## src/rtl/instruction_mem_loader_pkg.sv

```systemverilog
// Shared types and constants for the instruction memory loader.
// Stream: 2-byte big-endian word count, then 4 bytes per word, MSB first.
package instr_loader_pkg;

    localparam int unsigned BYTES_PER_WORD = 4;
    localparam int unsigned HDR_BYTES      = 2;
    localparam int unsigned COUNT_W        = 16;

    typedef enum logic [2:0] {
        ST_IDLE,
        ST_HDR_HI,
        ST_HDR_LO,
        ST_DATA,
        ST_WRITE,
        ST_DONE,
        ST_ERROR
    } state_e;

endpackage

```

## src/rtl/instruction_mem_loader_packer.sv

```systemverilog
// Big-endian byte-to-word packer: shifts bytes in MSB first and counts them.
// word_full flags that the next shift completes a word.
module byte_word_packer
    import instr_loader_pkg::*;
(
    input  logic        clk,
    input  logic        rst,
    input  logic        shift_en,
    input  logic        clear,
    input  logic [7:0]  byte_in,
    output logic [31:0] word,
    output logic        word_full
);

    localparam int unsigned CNT_W = $clog2(BYTES_PER_WORD);

    logic [CNT_W-1:0] count_q, count_d;
    logic [31:0]      shift_q, shift_d;

    always_comb begin
        count_d = count_q;
        shift_d = shift_q;
        if (clear) begin
            count_d = '0;
            shift_d = '0;
        end else if (shift_en) begin
            shift_d = {shift_q[23:0], byte_in};
            count_d = count_q + CNT_W'(1);
        end
    end

    always_ff @(posedge clk) begin
        if (rst) begin
            count_q <= '0;
            shift_q <= '0;
        end else begin
            count_q <= count_d;
            shift_q <= shift_d;
        end
    end

    assign word      = shift_q;
    assign word_full = (count_q == CNT_W'(BYTES_PER_WORD - 1));

endmodule

```

## src/rtl/instruction_mem_loader.sv

```systemverilog
// Loads a length-prefixed program image from a byte stream into instruction memory,
// one word write per 4 bytes, holding the CPU while the load is in progress.
module instruction_mem_loader
    import instr_loader_pkg::*;
#(
    parameter int unsigned DEPTH     = 128,
    parameter int unsigned BASE_ADDR = 0
) (
    input  logic        Clk,
    input  logic        Reset,
    input  logic        Start,
    input  logic        ByteValid,
    input  logic [7:0]  ByteData,
    output logic        ByteReady,
    output logic        MemWrite,
    output logic [31:0] WriteAddress,
    output logic [31:0] WriteData,
    output logic        CpuHold,
    output logic        Done,
    output logic        Error
);

    localparam int unsigned IDX_W = $clog2(DEPTH + 1);

    state_e             state_q, state_d;
    logic [COUNT_W-1:0] count_q, count_d;
    logic [COUNT_W-1:0] hdr_n;
    logic [IDX_W-1:0]   index_q, index_d;
    logic [31:0]        addr_q, addr_d;
    logic [31:0]        data_q, data_d;
    logic               byte_ready_q, mem_write_q, cpu_hold_q, done_q, error_q;

    logic               xfer;
    logic               pk_shift, pk_clear, pk_full;
    logic [31:0]        pk_word;

    assign xfer = ByteValid & byte_ready_q;

    byte_word_packer u_packer (
        .clk       (Clk),
        .rst       (Reset),
        .shift_en  (pk_shift),
        .clear     (pk_clear),
        .byte_in   (ByteData),
        .word      (pk_word),
        .word_full (pk_full)
    );

    always_comb begin
        state_d  = state_q;
        count_d  = count_q;
        index_d  = index_q;
        addr_d   = addr_q;
        data_d   = data_q;
        hdr_n    = {count_q[15:8], ByteData};
        pk_shift = 1'b0;
        pk_clear = 1'b0;
        unique case (state_q)
            ST_IDLE, ST_ERROR: if (Start) state_d = ST_HDR_HI;
            ST_HDR_HI: if (xfer) begin
                count_d[15:8] = ByteData;
                state_d       = ST_HDR_LO;
            end
            // Full 16-bit count compare, so N == DEPTH is legal and DEPTH+1 is not.
            ST_HDR_LO: if (xfer) begin
                count_d = hdr_n;
                if (hdr_n == '0) begin
                    state_d = ST_DONE;
                end else if (32'(hdr_n) > DEPTH) begin
                    state_d = ST_ERROR;
                end else begin
                    state_d  = ST_DATA;
                    index_d  = '0;
                    pk_clear = 1'b1;
                end
            end
            ST_DATA: if (xfer) begin
                pk_shift = 1'b1;
                if (pk_full) begin
                    state_d = ST_WRITE;
                    data_d  = {pk_word[23:0], ByteData};
                    addr_d  = BASE_ADDR + (32'(index_q) << 2);
                end
            end
            ST_WRITE: begin
                index_d = index_q + IDX_W'(1);
                if (COUNT_W'(index_q) + COUNT_W'(1) == count_q) state_d = ST_DONE;
                else                                            state_d = ST_DATA;
            end
            ST_DONE: state_d = ST_IDLE;
            default: state_d = ST_IDLE;
        endcase
    end

    // Outputs are registered from the next state so they line up with state_q.
    always_ff @(posedge Clk) begin
        if (Reset) begin
            state_q      <= ST_IDLE;
            count_q      <= '0;
            index_q      <= '0;
            addr_q       <= '0;
            data_q       <= '0;
            byte_ready_q <= 1'b0;
            mem_write_q  <= 1'b0;
            cpu_hold_q   <= 1'b0;
            done_q       <= 1'b0;
            error_q      <= 1'b0;
        end else begin
            state_q      <= state_d;
            count_q      <= count_d;
            index_q      <= index_d;
            addr_q       <= addr_d;
            data_q       <= data_d;
            byte_ready_q <= (state_d == ST_HDR_HI) || (state_d == ST_HDR_LO) ||
                            (state_d == ST_DATA);
            mem_write_q  <= (state_d == ST_WRITE);
            cpu_hold_q   <= (state_d != ST_IDLE);
            done_q       <= (state_d == ST_DONE);
            error_q      <= (state_d == ST_ERROR);
        end
    end

    assign ByteReady    = byte_ready_q;
    assign MemWrite     = mem_write_q;
    assign WriteAddress = addr_q;
    assign WriteData    = data_q;
    assign CpuHold      = cpu_hold_q;
    assign Done         = done_q;
    assign Error        = error_q;

endmodule
```

## config.mk

```make
export PLATFORM = ihp-sg13g2
export DESIGN_NAME = instruction_mem_loader
export DESIGN_NICKNAME = d
export VERILOG_FILES = /design/src/rtl/instruction_mem_loader_pkg.sv /design/src/rtl/instruction_mem_loader_packer.sv /design/src/rtl/instruction_mem_loader.sv
export SDC_FILE = /design/constraint.sdc
export NUM_CORES = 1
export LEC_CHECK = 0
export BUFFER_PORTS_ARGS = -buffer_cell sg13g2_buf_2
export CAP_MARGIN = 10
export CORE_AREA = 18 18 150 140
export DETAILED_ROUTE_END_ITERATION = 8
export DIE_AREA = 0 0 168 158
export HOLD_SLACK_MARGIN = 0.06
export PLACE_DENSITY = 0.82
export SLEW_MARGIN = 30
export SYNTH_ARGS = -nofsm -noshare
export SYNTH_HDL_FRONTEND = slang
export SYNTH_SLANG_ARGS = --single-unit
```

## constraint.sdc

```tcl
create_clock -name Clk -period 1.4 [get_ports Clk]
set_input_delay 0.28 -clock Clk [delete_from_list [all_inputs] [get_ports Clk]]
set_output_delay 0.28 -clock Clk [all_outputs]
set_load 0.05 [all_outputs]
```

# --- Word-level counts from Yosys, hierarchy flattened ---
# Cells that the tools add are included.
op_classes:
  mux: 21
  n_bitwise: 2
  n_lt_le_gt_ge: 1
  n_addsub: 3
  n_reduce_logical: 12
  n_eq_ne: 16
op_table:
  columns: ["cell", "n"]
  rows:
  - ["two-way mux 8 bit", 4]
  - ["one-hot mux 8 bit (2 select lines)", 2]
  - ["two-way mux 3 bit", 8]
  - ["equality test 9 x 16 -> 1 bit", 1]
  - ["> comparator 16 x 8 -> 1 bit, second input constant", 1]
  - ["zero test 16 bit", 1]
  - ["equality test 3 bit, second input constant", 5]
  - ["one-hot mux 3 bit (5 select lines)", 1]
  - ["equality test 3 x 2 -> 1 bit, second input constant", 4]
  - ["adder 8 x 1 -> 9 bit, second input constant", 1]
  - ["adder 8 x 1 -> 8 bit, second input constant", 1]
  - ["equality test 3 x 1 -> 1 bit, second input constant", 2]
  - ["two-way mux 1 bit", 6]
  - ["inequality test 2 bit, second input constant", 3]
  - ["AND reduction 3 bit", 2]
  - ["AND reduction 4 bit", 1]
  - ["OR reduction 2 bit", 2]
  - ["zero test 3 bit", 1]
  - ["nonzero test 3 bit", 1]
  - ["adder 2 x 1 -> 2 bit, second input constant", 1]
  - ["equality test 2 bit, second input constant", 1]
  - ["logical OR 1 bit", 2]
  - ["AND reduction 2 bit", 1]
  - ["nonzero test 2 bit", 1]
  - ["other kinds (2)", 2]
word_totals:
  register_bits: 98
  output_inout_bits: 69
  word_cells: 68

# --- Depth between registers and ports, before layout ---
# Gate-level depths: netlist (run 1).
logic_depth:
  ltp_word: 8
  mapped_depth: 9

# --- Modules after synthesis ---
# Synthesis (run 1) repeated with hierarchy kept, for this count alone.
hier_totals:
  cells_unflattened: 562
  area_unflattened_um2: 9498.4
modules_own_cells:
  columns: ["module", "area_each_um2", "n_inst", "seq_area_each_um2", "cells_each"]
  rows:
  - ["instruction_mem_loader", 6506.4, 1, 3527.2, 413]
  - ["byte_word_packer", 2991.9, 1, 1665.6, 149]

# --- Worst setup path after synthesis (run 1) ---
# OpenSTA, ideal clock, no wires.
synth_path:
  path_type: "flip-flop to flip-flop"
  from: "register byte_ready_q, in the netlist ByteReady"
  to: "register byte_ready_q, in the netlist ByteReady"
  arrival_ns: 1.151
  period_less_slack_ns: 1.272
  slack_ns: 0.128
  path_stages_with_launch: 8
  t_required_ns: 1.279
  n_path_buf: 1
  cell_sequence: "dfrbpq_1 nand2_2 nor4_2 buf_4 nand3_1 nand2_1 or2_1 and4_1"
synth_between:
  elab_chain_cells: 6
synth_lines:
  columns: ["item", "line_no", "source"]
  rows:
  - ["from (decl)", "instruction_mem_loader.sv:31", "logic byte_ready_q, mem_write_q, cpu_hold_q, done_q, error_q;"]
  - ["from (signal assigned)", "instruction_mem_loader.sv:114", "byte_ready_q <= (state_d == ST_HDR_HI) || (state_d == ST_HDR_LO) ||"]
  - ["bitwise AND 1 bit *", "instruction_mem_loader.sv:37", "assign xfer = ByteValid & byte_ready_q;"]
  - ["two-way mux 3 bit, on equally long branches", "instruction_mem_loader.sv:77, instruction_mem_loader.sv:60, instruction_mem_loader.sv:65", null]
  - ["one-hot mux 3 bit (5 select lines) *", "instruction_mem_loader.sv:58", "unique case (state_q)"]
  - ["equality test 3 x 1 -> 1 bit / equality test 3 x 2 -> 1 bit (equally long branches)", "instruction_mem_loader.sv:114", null]
  - ["logical OR 1 bit", "instruction_mem_loader.sv:114", null]
  - ["logical OR 1 bit *", "instruction_mem_loader.sv:114", null]
# Every way passes the cells marked *; elsewhere a longest branch is shown, timed or not.
# A chain may end at the register's enable or synchronous reset.

# --- Worst setup path in the final report (run 1) ---
layout_path:
  from: "register index_q[4]"
  to: "register byte_ready_q, in the netlist ByteReady"
layout_between:
  elab_chain_cells: 7
layout_lines:
  columns: ["item", "line_no", "source"]
  rows:
  - ["from (decl)", "instruction_mem_loader.sv:28", "logic [IDX_W-1:0] index_q, index_d;"]
  - ["from (signal assigned)", "instruction_mem_loader.sv:111", "index_q <= index_d;"]
  - ["adder 8 x 1 -> 9 bit *", "instruction_mem_loader.sv:87", "if (COUNT_W'(index_q) + COUNT_W'(1) == count_q) state_d = ST_DONE;"]
  - ["equality test 9 x 16 -> 1 bit *", "instruction_mem_loader.sv:87", null]
  - ["two-way mux 3 bit *", "instruction_mem_loader.sv:87", null]
  - ["one-hot mux 3 bit (5 select lines) *", "instruction_mem_loader.sv:58", null]
  - ["equality test 3 x 1 -> 1 bit / equality test 3 x 2 -> 1 bit (equally long branches)", "instruction_mem_loader.sv:114", null]
  - ["logical OR 1 bit", "instruction_mem_loader.sv:114", null]
  - ["logical OR 1 bit *", "instruction_mem_loader.sv:114", null]
# Marked as above.

==> results of run 1 <==
logic make-up (layout without fill, tap and decap cells):
family / count (synthesis) / after routing / share of synthesized area (%)
other cells: 2 / 122 / 0.166
simple gates: 241 / 241 / 22.7
flops: 98 / 98 / 54.9
compound gates: 116 / 116 / 12.4
xor+xnor: 11 / 11 / 1.83
buf+inv: 72 / 169 / 7.56
mux: 2 / 2 / 0.415
where the power goes:
| part | internal [mW] | switching [mW] | total (mW) |
|---|---|---|---|
| combinational | 0.0510 | 0.195 | 0.246 |
| sequential | 3.80 | 0.00983 | 3.81 |
| clock | 0.892 | 0.711 | 1.60 |
| total | 4.75 | 0.916 | 5.66 |
synth_stat cells, drive strengths merged (4+ instances only):
cell	number
buf	62
nand2	161
a21oi	96
o21ai	12
nor3	9
nor4	4
dfrbpq	98
or2	6
nor2	21
nand4	4
inv	10
nand2b	11
xnor2	6
nand3	9
xor2	5
layout make-up:
type                       instances  area [µm²]  share of cell area, %
sequential                        98        4810                   45.2
timing repair buffer             128        1110                   10.5
multi-input combinational        370        3300                   31.0
clock buffer                      17         392                   3.68
inverter                          10        67.1                  0.631
tie                              122         885                   8.32
clock inverter                    14        76.2                  0.716
layout by cell type (no fill, tap or decap), types with 3 or more instances in the layout:
cell,netlist,routed
a21o_1,3,3
a21oi_1,95,94
a22oi_1,3,3
buf_1,41,56
buf_2,14,67
buf_4,2,3
buf_8,4,19
dfrbpq_1,98,94
dfrbpq_2,0,4
inv_1,9,23
nand2_1,160,159
nand2b_1,11,11
nand3_1,9,9
nand3b_1,3,3
nand4_1,4,4
nor2_1,19,18
nor2_2,2,3
nor3_1,7,6
nor3_2,2,3
nor4_2,3,4
o21ai_1,12,12
or2_1,6,6
or3_1,3,3
tiehi,1,98
tielo,1,24
xnor2_1,6,6
xor2_1,5,5
state kept, by name (all words and copies together) (netlist names):
| signal | flops |
|---|---|
| MemWrite | 1 |
| u_packer.word | 24 |
| CpuHold | 1 |
| index_q | 8 |
| state_q | 3 |
| count_q | 16 |
| Error | 1 |
| Done | 1 |
| WriteAddress | 8 |
| ByteReady | 1 |
| WriteData | 32 |
| u_packer.count_q | 2 |
through the flow:
stage	hold WS (ps)	area, µm²	TNS [ps]
floorplan	273	9610	0
global placement	285	10100	0
detailed placement	286	10100	0
CTS	111	10600	0
global route	101	10600	-178
finish	127	10600	0
how the worst max path moves through the flow:
stage | cells after the start | end | slack [ps]
finish | 7 | ByteReady | 20
global route | 7 | state_q[2] | -70
CTS | 8 | ByteReady | 0.8
detailed placement | 8 | ByteReady | 20
global placement | 6 | ByteReady | 70
floorplan | 7 | ByteReady | 130
per-layer routing:
metal   vias up  part of all wire, %  GRT usage, %  wire length [µm]
Metal1     2147                    -             -                 -
Metal2     1796                   53          22.0              8640
Metal3       81                   45          13.6              7420
Metal4        0                  2.1         0.197               352
Metal5        -                    0             0                 0
worst reg2reg max path, delay by kind of cell, from the launching register on:
| kind | cells | stage delay (ps) |
|---|---|---|
| compound gates | 1 | 120 |
| mux | 1 | 170 |
| flops | 1 | 200 |
| simple gates | 4 | 640 |
| buf+inv | 1 | 140 |
what timing repair did:
item                                    4_1_cts  5_1_grt
resized for setup                             0       12
pin swaps                                     2       11
setup buffers                                 2        5
endpoints found under the setup margin        2       29
==> out/results.txt, run 1 <==
Status - complete, but fails checks
Failing checks - fanout limit
First-pass GRT wire length - 26300 µm
Antenna cells - 0
Pre-CTS worst setup slack - 19.2 ps
Tot Pwr - 5.66 mW
Total CTS buffers - 17
Hold Path Class - primary input to flip-flop
Mapped Cells - 542
Max Cap Viol - 0
CTS root buffer - buf_4
RSZ-0062 raised after global routing - yes
Initial antenna violation count - 0
CP most frequent cell - and4_1
Die ar. - 0.0265 mm²
Synthesis Warnings - 1
Routed vias/inst - 5.30
FF-to-FF path depth - 7
Slowest stage delay, CP - 220 ps
Largest net degree at the start of global routing - 17
Cell Area, Synth - 0.00874 mm²
Starting Density - 54.9%
Detail Route Antenna Nets - 0
Sink Count - 98
CP top delay family - simple AND/OR/NAND/NOR gates
Buffers on Ports - 56
Slew headroom - 82.8%
Worst-Margin Slew - 430 ps
Max-fanout violation count - 1
Longest Clk Path Bufs - 2
Power per cell area - 532 mW/mm²
Final Skew - 4.03 ps
Filler cells - 771
Fraction of the yosys area taken by sequential cells - 54.9%
Fin util - 66.9%
Worst setup margin - 17.3 ps
Syn avg cell area - 16.1 µm²
Worst setup startpoint - index_q[4]
DR pass1 iterations - 4
F_max - 0.723 GHz
Crit path arrival time - 1610 ps
WS Path Type - flip-flop to flip-flop
Hold Fails Final Rpt - 0
Setup Viol. Count Final - 0
Yosys cell types - 39
IO Count - 81
Main synth FF type - dfrbpq_1
Share of cells above drive strength 1 - 14.6%
Top-area cell type share of the netlist area - 54.9%
Drt initial violations - 249
Core Region - 0.0159 mm²
Worst vdd ir - 0.0125 V
Clock Latency Late Sink - 330 ps
Nets - 759
Layout area overhead - 21.7%
DRC - 0
Cell count of the worst hold path - 2
GPL Wtd Cong - 0.552
Hold buffers post-CTS - 0
Fin crit period - 1380 ps
CP Buf/Inv Count - 1
Slowest stage cell, crit path - nand4_1
Largest cells by area after synthesis - dfrbpq_1, nand2_1, a21oi_1
Worst R2R End - ByteReady
Gr ovfl total - 0
Critical Path End Type - flip-flop
Final period utilization - 98.8%
CP Launch Type - flip-flop
Cells along the critical path - and3_1 > and4_1 > mux2_1 > a22oi_1 > nand4_1 > buf_2 > and4_1
CTS H-tree depth - 4
Hold Crit Start - Reset
Crit Path Max Fanout - 4
CP required - 1620 ps
Rows - 32
Fin cells - 759
Vias in the first global route - 4226
Reg-to-reg slack, setup - 20 ps
WHS Endpoint - state_q[2]
Routed len/inst - 21.6 µm
Final wirelength - 16400 µm
Via count - 4024
Area leader, netlist - dfrbpq_1
# Taps - 0
DP Wirelength - 12800 µm
CTS tree - done
Die Y - 158 µm
Global-route usage over all layers - 8.66%
Slew Viols, Final - 0
Placed cell count - 721
P_leak - 382 nW
RR Startpoint - index_q[4]
Chip width - 168 µm
Clk slew on worst S/H paths - 40 ps
Seq cells post-synth - 98
Note: power is estimated with default switching activity, not from simulation.
==> run 2: changes to the inputs <==
==> constraint.sdc (replaced) <==
create_clock -name Clk -period 1.4 [get_ports Clk]
set_input_delay 0.07 -clock Clk [delete_from_list [all_inputs] [get_ports Clk]]
set_output_delay 0.07 -clock Clk [all_outputs]
set_load 0.05 [all_outputs]
==> run 2 against run 1 <==
The run still ends with fanout limit unresolved. Register-to-register slack gained 30 ps. Critical path type unchanged. Worst hold slack gained 10 ps. Cell count grew 0.13%. Critical path depth is the same. Sequential cell count is the same.
==> out/results.txt, run 2 (same netlist as run 1, synthesis figures left out) <==
Status - complete, but fails checks
Failing checks - fanout limit
RR Startpoint - index_q[2]
Chip width - 168 µm (unchanged)
Largest register FFs - 32 (unchanged)
Via count - 4105 (+2.0%)
Hold Crit Start - Start
Top Layer Used - Metal4
Slowest stage delay, CP - 210 ps (about the same)
CP most frequent cell - and4_1
Fin crit period - 1350 ps (-32.8 ps)
WHS Endpoint - ByteReady
Die ar. - 0.0265 mm² (unchanged)
CTS tree - done
WL Metal2 - 8410 µm (-2.7%)
# Taps - 0 (unchanged)
Reg-to-reg slack, setup - 50 ps (+30 ps)
Worst-Margin Slew - 398 ps (-32.1 ps)
Sink Count - 98 (unchanged)
F_max - 0.741 GHz (+2.4%)
WS Path Type - flip-flop to flip-flop
CP Buf/Inv Count - 1 (unchanged)
Total CTS buffers - 17 (unchanged)
Post-route cell area - 0.0107 mm² (+0.55%)
Fin util - 67.3% (+0.36 points)
RSZ-0062 raised after global routing - yes
Slew headroom - 84.1% (+1.3 points)
Detail Route Antenna Nets - 0 (unchanged)
DRC - 0 (unchanged)
Antenna cells - 0 (unchanged)
Final Skew - 5.89 ps (+1.86 ps)
Filler cells - 790 (+2.5%)
Final wirelength - 16600 µm (+0.81%)
Critical Path End Type - flip-flop
CP required - 1620 ps (about the same)
Max-fanout violation count - 1 (unchanged)
Metal3 wire len - 7280 µm (-1.9%)
Commonest non-fill, non-tap cell in the layout - nand2_1
Hold Fails Final Rpt - 0 (unchanged)
Routed vias/inst - 5.40 (+1.9%)
Metal4 WL - 857 µm (+140%)
Commonest non-fill, non-tap cells in the layout - nand2_1, tiehi, a21oi_1
Hold Path Class - primary input to flip-flop
IO Count - 81 (unchanged)
Power per cell area - 529 mW/mm² (-0.54%)
GPL Wtd Cong - 0.549 (-0.53%)
Initial antenna violation count - 0 (unchanged)
Longest Clk Path Bufs - 2 (unchanged)
Buffers on Ports - 56 (unchanged)
Routed len/inst - 21.8 µm (+0.68%)
Max Cap Viol - 0 (unchanged)
CP Launch Type - flip-flop
Rows - 32 (unchanged)
Cells along the critical path - and3_1 > and4_1 > mux2_1 > a22oi_1 > nand4_1 > buf_2 > and4_1
Slew Viols, Final - 0 (unchanged)
Core Region - 0.0159 mm² (unchanged)
Tot Pwr - 5.66 mW (about the same)
Worst R2R End - ByteReady
Die Y - 158 µm (unchanged)
Clock Latency Late Sink - 340 ps (about the same)
Drt initial violations - 297 (+19%)
Global-route usage over all layers - 8.61% (-0.057 points)
First-pass GRT wire length - 26200 µm (-0.44%)
Setup Viol. Count Final - 0 (unchanged)
FF-to-FF path depth - 7 (unchanged)
Placed Area - 0.00994 mm² (-1.4%)
Setup TNS - 0 ps (unchanged)
CP top delay family - simple AND/OR/NAND/NOR gates
Cell count of the worst hold path - 4 (+2)
Layout area overhead - 22.4%
Crit Path Max Fanout - 5 (+1)
Share of cells above drive strength 1 - 14.7% (+0.11 points)
WHS - 137 ps (+10.1 ps)
Starting Density - 54.9% (unchanged)
Nets - 760 (+0.13%)
Slowest stage cell, crit path - dfrbpq_2
Vias in the first global route - 4150 (-1.8%)
CTS root buffer - buf_4
CTS H-tree depth - 4 (unchanged)
Gr ovfl total - 0 (unchanged)
Final period utilization - 96.4% (-2.3 points)
DP Wirelength - 12800 µm (-0.19%)
Worst vdd ir - 0.0103 V (-18%)
DR pass1 iterations - 5 (+1)
P_leak - 374 nW (-2.1%)
Clk slew on worst S/H paths - 40 ps (about the same)
Largest net degree at the start of global routing - 17 (unchanged)
Crit path arrival time - 1570 ps (-40 ps)
==> run 2: where the power goes <==
group          internal [mW]  switching [mW]
Combinational         0.0610           0.192
Clock                  0.893           0.702
Sequential              3.80          0.0112
==> run 2: layout make-up <==
cell class | count | area, µm² | area share (%)
clock buffers | 17 | 392 | 3.66
tie cells | 122 | 885 | 8.28
multi-input cells | 370 | 3290 | 30.7
inverters | 10 | 67.1 | 0.627
flip-flops and latches | 98 | 4810 | 45.0
repair buffers | 129 | 1180 | 11.0
clock inverters | 14 | 76.2 | 0.712
==> run 2: worst min-delay path, cell delays in order <==
cell and delay (ps):
buf_2 70, nor2_1 80, a221oi_1 130, and4_1 90
==> run 2: worst max path at each step <==
stage	from	to	slack, ps	cells past startpoint
after floorplan	ByteReady	ByteReady	130	7
after global routing	index_q[4]	Done	-60	6
final	index_q[2]	ByteReady	50	7
after CTS	state_q[2]	WriteData[3]	5	7
after detailed placement	state_q[2]	WriteData[3]	10	7
after global placement	index_q[4]	ByteReady	70	7
==> run 2: per-stage QoR <==
stage	std cells	setup WS [ps]
5_1_grt	760	-57.5
2_1_floorplan	662	128
3_5_place_dp	711	12.4
6_report	760	50.0
4_1_cts	751	5.14
3_3_place_gp	711	70.0
==> run 2: what timing repair did <==
action,4_1_cts,5_1_grt
endpoints found under the setup margin,4,66
endpoints found under the hold margin,39,0
gates resized for setup,3,19
hold buffers,9,0
setup buffers,0,9
pin swaps,1,8
==> run 2: layer usage <==
layer	GRT usage, %	up-vias
Metal1	-	2137
Metal2	22.7	1819
Metal3	12.7	149
Metal4	0.502	0
Metal5	0	-
==> run 3: changes to the inputs <==
--- a/config.mk
+++ b/config.mk
@@ -7,11 +7,12 @@
 export LEC_CHECK = 0
 export BUFFER_PORTS_ARGS = -buffer_cell sg13g2_buf_2
 export CAP_MARGIN = 10
-export CORE_AREA = 18 18 150 140
+export CORE_AREA = 18 18 149 139
+export CTS_BUF_LIST = sg13g2_buf_8
 export DETAILED_ROUTE_END_ITERATION = 8
-export DIE_AREA = 0 0 168 158
+export DIE_AREA = 0 0 167 157
 export HOLD_SLACK_MARGIN = 0.06
-export PLACE_DENSITY = 0.82
+export PLACE_DENSITY = 0.83
 export SLEW_MARGIN = 30
 export SYNTH_ARGS = -nofsm -noshare
 export SYNTH_HDL_FRONTEND = slang
==> run 3 against run 2 <==
The flow still finishes with violations (fanout limit). Fmax down 3.2%. Global-route usage is essentially flat. Sequential power about the same. Count of clock-buffer cells in the layout did not move. Sequential cell count is the same. Cell count up 0.39%. Non-clock buffer count increased by 3. Critical path depth increased by 3. Routed wire length shrank 1.3%. Utilization increased by 3.0 points. Sequential share of layout area shrank 0.20 points. Design area rose by 0.53%.
==> out/results.txt, run 3 (same netlist as run 1, synthesis figures left out) <==
Sink Count - 98 (unchanged)
Max Cap Viol - 0 (unchanged)
Worst-Margin Slew - 308 ps (-90.7 ps)
Routed vias/inst - 5.34 (-1.2%)
CP required - 1520 ps (-100 ps)
CTS tree - done
Vias in the first global route - 4250 (+2.4%)
Rows - 31 (-3.1%)
Hold Path Class - primary input to flip-flop
F_max - 0.717 GHz (-3.2%)
Crit path arrival time - 1510 ps (-60 ps)
Commonest non-fill, non-tap cells in the layout - nand2_1, tiehi, a21oi_1
Total CTS buffers - 17 (unchanged)
Final period utilization - 99.6% (+3.2 points)
Critical Path End Type - flip-flop
DRC - 0 (unchanged)
First-pass GRT wire length - 26100 µm (-0.22%)
Power per cell area - 530 mW/mm² (+0.17%)
Gr ovfl total - 0 (unchanged)
Fin crit period - 1390 ps (+44.4 ps)
P_leak - 334 nW (-11%)
Core Region - 0.0153 mm² (-3.8%)
Die ar. - 0.0262 mm² (-1.2%)
GPL Wtd Cong - 0.559 (+1.9%)
# Taps - 0 (unchanged)
Largest net degree at the start of global routing - 17 (unchanged)
Slowest stage cell, crit path - dfrbpq_2
Tot Pwr - 5.70 mW (+0.69%)
Longest Clk Path Bufs - 2 (unchanged)
IO Count - 81 (unchanged)
RSZ-0062 raised after global routing - yes
Setup TNS - 0 ps (unchanged)
Fin util - 70.3% (+3.0 points)
DP Wirelength - 12300 µm (-4.1%)
Slowest stage delay, CP - 200 ps (about the same)
Initial antenna violation count - 0 (unchanged)
Largest register FFs - 32 (unchanged)
Status - complete, but fails checks
Die Y - 157 µm (-0.63%)
Worst vdd ir - 0.0256 V (+150%)
Slew headroom - 87.7% (+3.6 points)
CTS root buffer - buf_8
DR pass1 iterations - 4 (-1)
Routed len/inst - 21.4 µm (-1.7%)
Hold Fails Final Rpt - 0 (unchanged)
Drt initial violations - 284 (-4.4%)
Worst setup margin - 5.68 ps (-44.4 ps)
Chip width - 167 µm (-0.60%)
Detail Route Antenna Nets - 0 (unchanged)
WS Path Type - flip-flop to flip-flop
Starting Density - 57.1% (+2.2 points)
Cells along the critical path - and3_1 > and4_1 > mux2_1 > a22oi_1 > buf_1 > buf_1 > buf_1 > buf_1 > nand3_1 > a21o_1
Global-route usage over all layers - 8.61% (about the same)
Buffers on Ports - 56 (unchanged)
Crit Path Max Fanout - 4 (-1)
Share of cells above drive strength 1 - 14.7% (-0.058 points)
Pre-CTS worst setup slack - -7.89 ps (-20.3 ps)
CTS H-tree depth - 4 (unchanged)
CP Launch Type - flip-flop
Failing checks - fanout limit
Max-fanout violation count - 1 (unchanged)
Nets - 763 (+0.39%)
Clock Latency Late Sink - 230 ps (-110 ps)
CP most frequent cell - buf_1
Clk slew on worst S/H paths - 30 ps (about the same)
Setup Viol. Count Final - 0 (unchanged)
Antenna cells - 0 (unchanged)
Final wirelength - 16300 µm (-1.3%)
Slew Viols, Final - 0 (unchanged)
Layout area overhead - 23.0%
Final Skew - 5.15 ps (-0.737 ps)
Via count - 4072 (-0.80%)
Commonest non-fill, non-tap cell in the layout - nand2_1
==> run 3: cell count changes in the layout (fill, tap and decap cells not counted), moves of 2 or more <==
cell and change:
dfrbpq_2 +2, dlygate4sd3_1 +2, buf_2 -5, dfrbpq_1 -2, buf_1 +4
==> run 3: final timing paths <==
check	start	to	slack, ps	depth (start not counted)
worst max register to register	index_q[3]	state_q[1]	6	10
worst max-delay path	index_q[3]	state_q[1]	6	10
worst min register to register	WriteData[28]	WriteData[28]	290	2
worst min-delay path	ByteData[3]	u_packer.word[3]	60	3
==> run 3: routing by layer <==
metal	vias to the layer above	global-route usage, %	share of wire, %	wire length, µm
Metal3	109	13.6	45	7310
Metal1	2147	-	-	-
Metal5	-	0	0	0
Metal2	1816	22.1	52	8510
Metal4	0	0	3.1	514
==> run 3: worst max-delay path, delay by kind of cell, from the launching register on <==
family	cells	cell delay [ps]
AOI/OAI and AO/OA	2	220
buffers and inverters	4	310
DFF	1	200
muxes	1	170
and+or+nand+nor	3	390
==> run 3: final cells by class <==
class | instances | area (µm²)
inverter | 10 | 67.1
multi-input combinational | 370 | 3290
clock buffer | 17 | 401
timing repair buffer | 132 | 1230
tie | 122 | 885
clock inverter | 14 | 76.2
fill | 728 | 4540
sequential | 98 | 4810
==> run 3: repair_timing <==
action,4_1_cts,5_1_grt
hold buffers,10,1
resized for setup,3,19
endpoints found under the setup margin,5,48
gates cloned,0,0
pin swaps,1,11
setup buffers,0,18
endpoints found under the hold margin,12,1
==> run 3: power by group <==
group          switching (mW)  total [mW]  internal, mW
Combinational           0.192       0.256        0.0638
Sequential             0.0100        3.82          3.81
Clock                   0.712        1.63         0.915
==> run 3: metrics by stage <==
step,cells,cell area [µm²],hold slack [ps]
6_report,763,10800,64.7
2_1_floorplan,662,9610,173
5_1_grt,763,10800,65.1
3_3_place_gp,703,9900,257
3_5_place_dp,703,9900,261
4_1_cts,744,10500,60.7
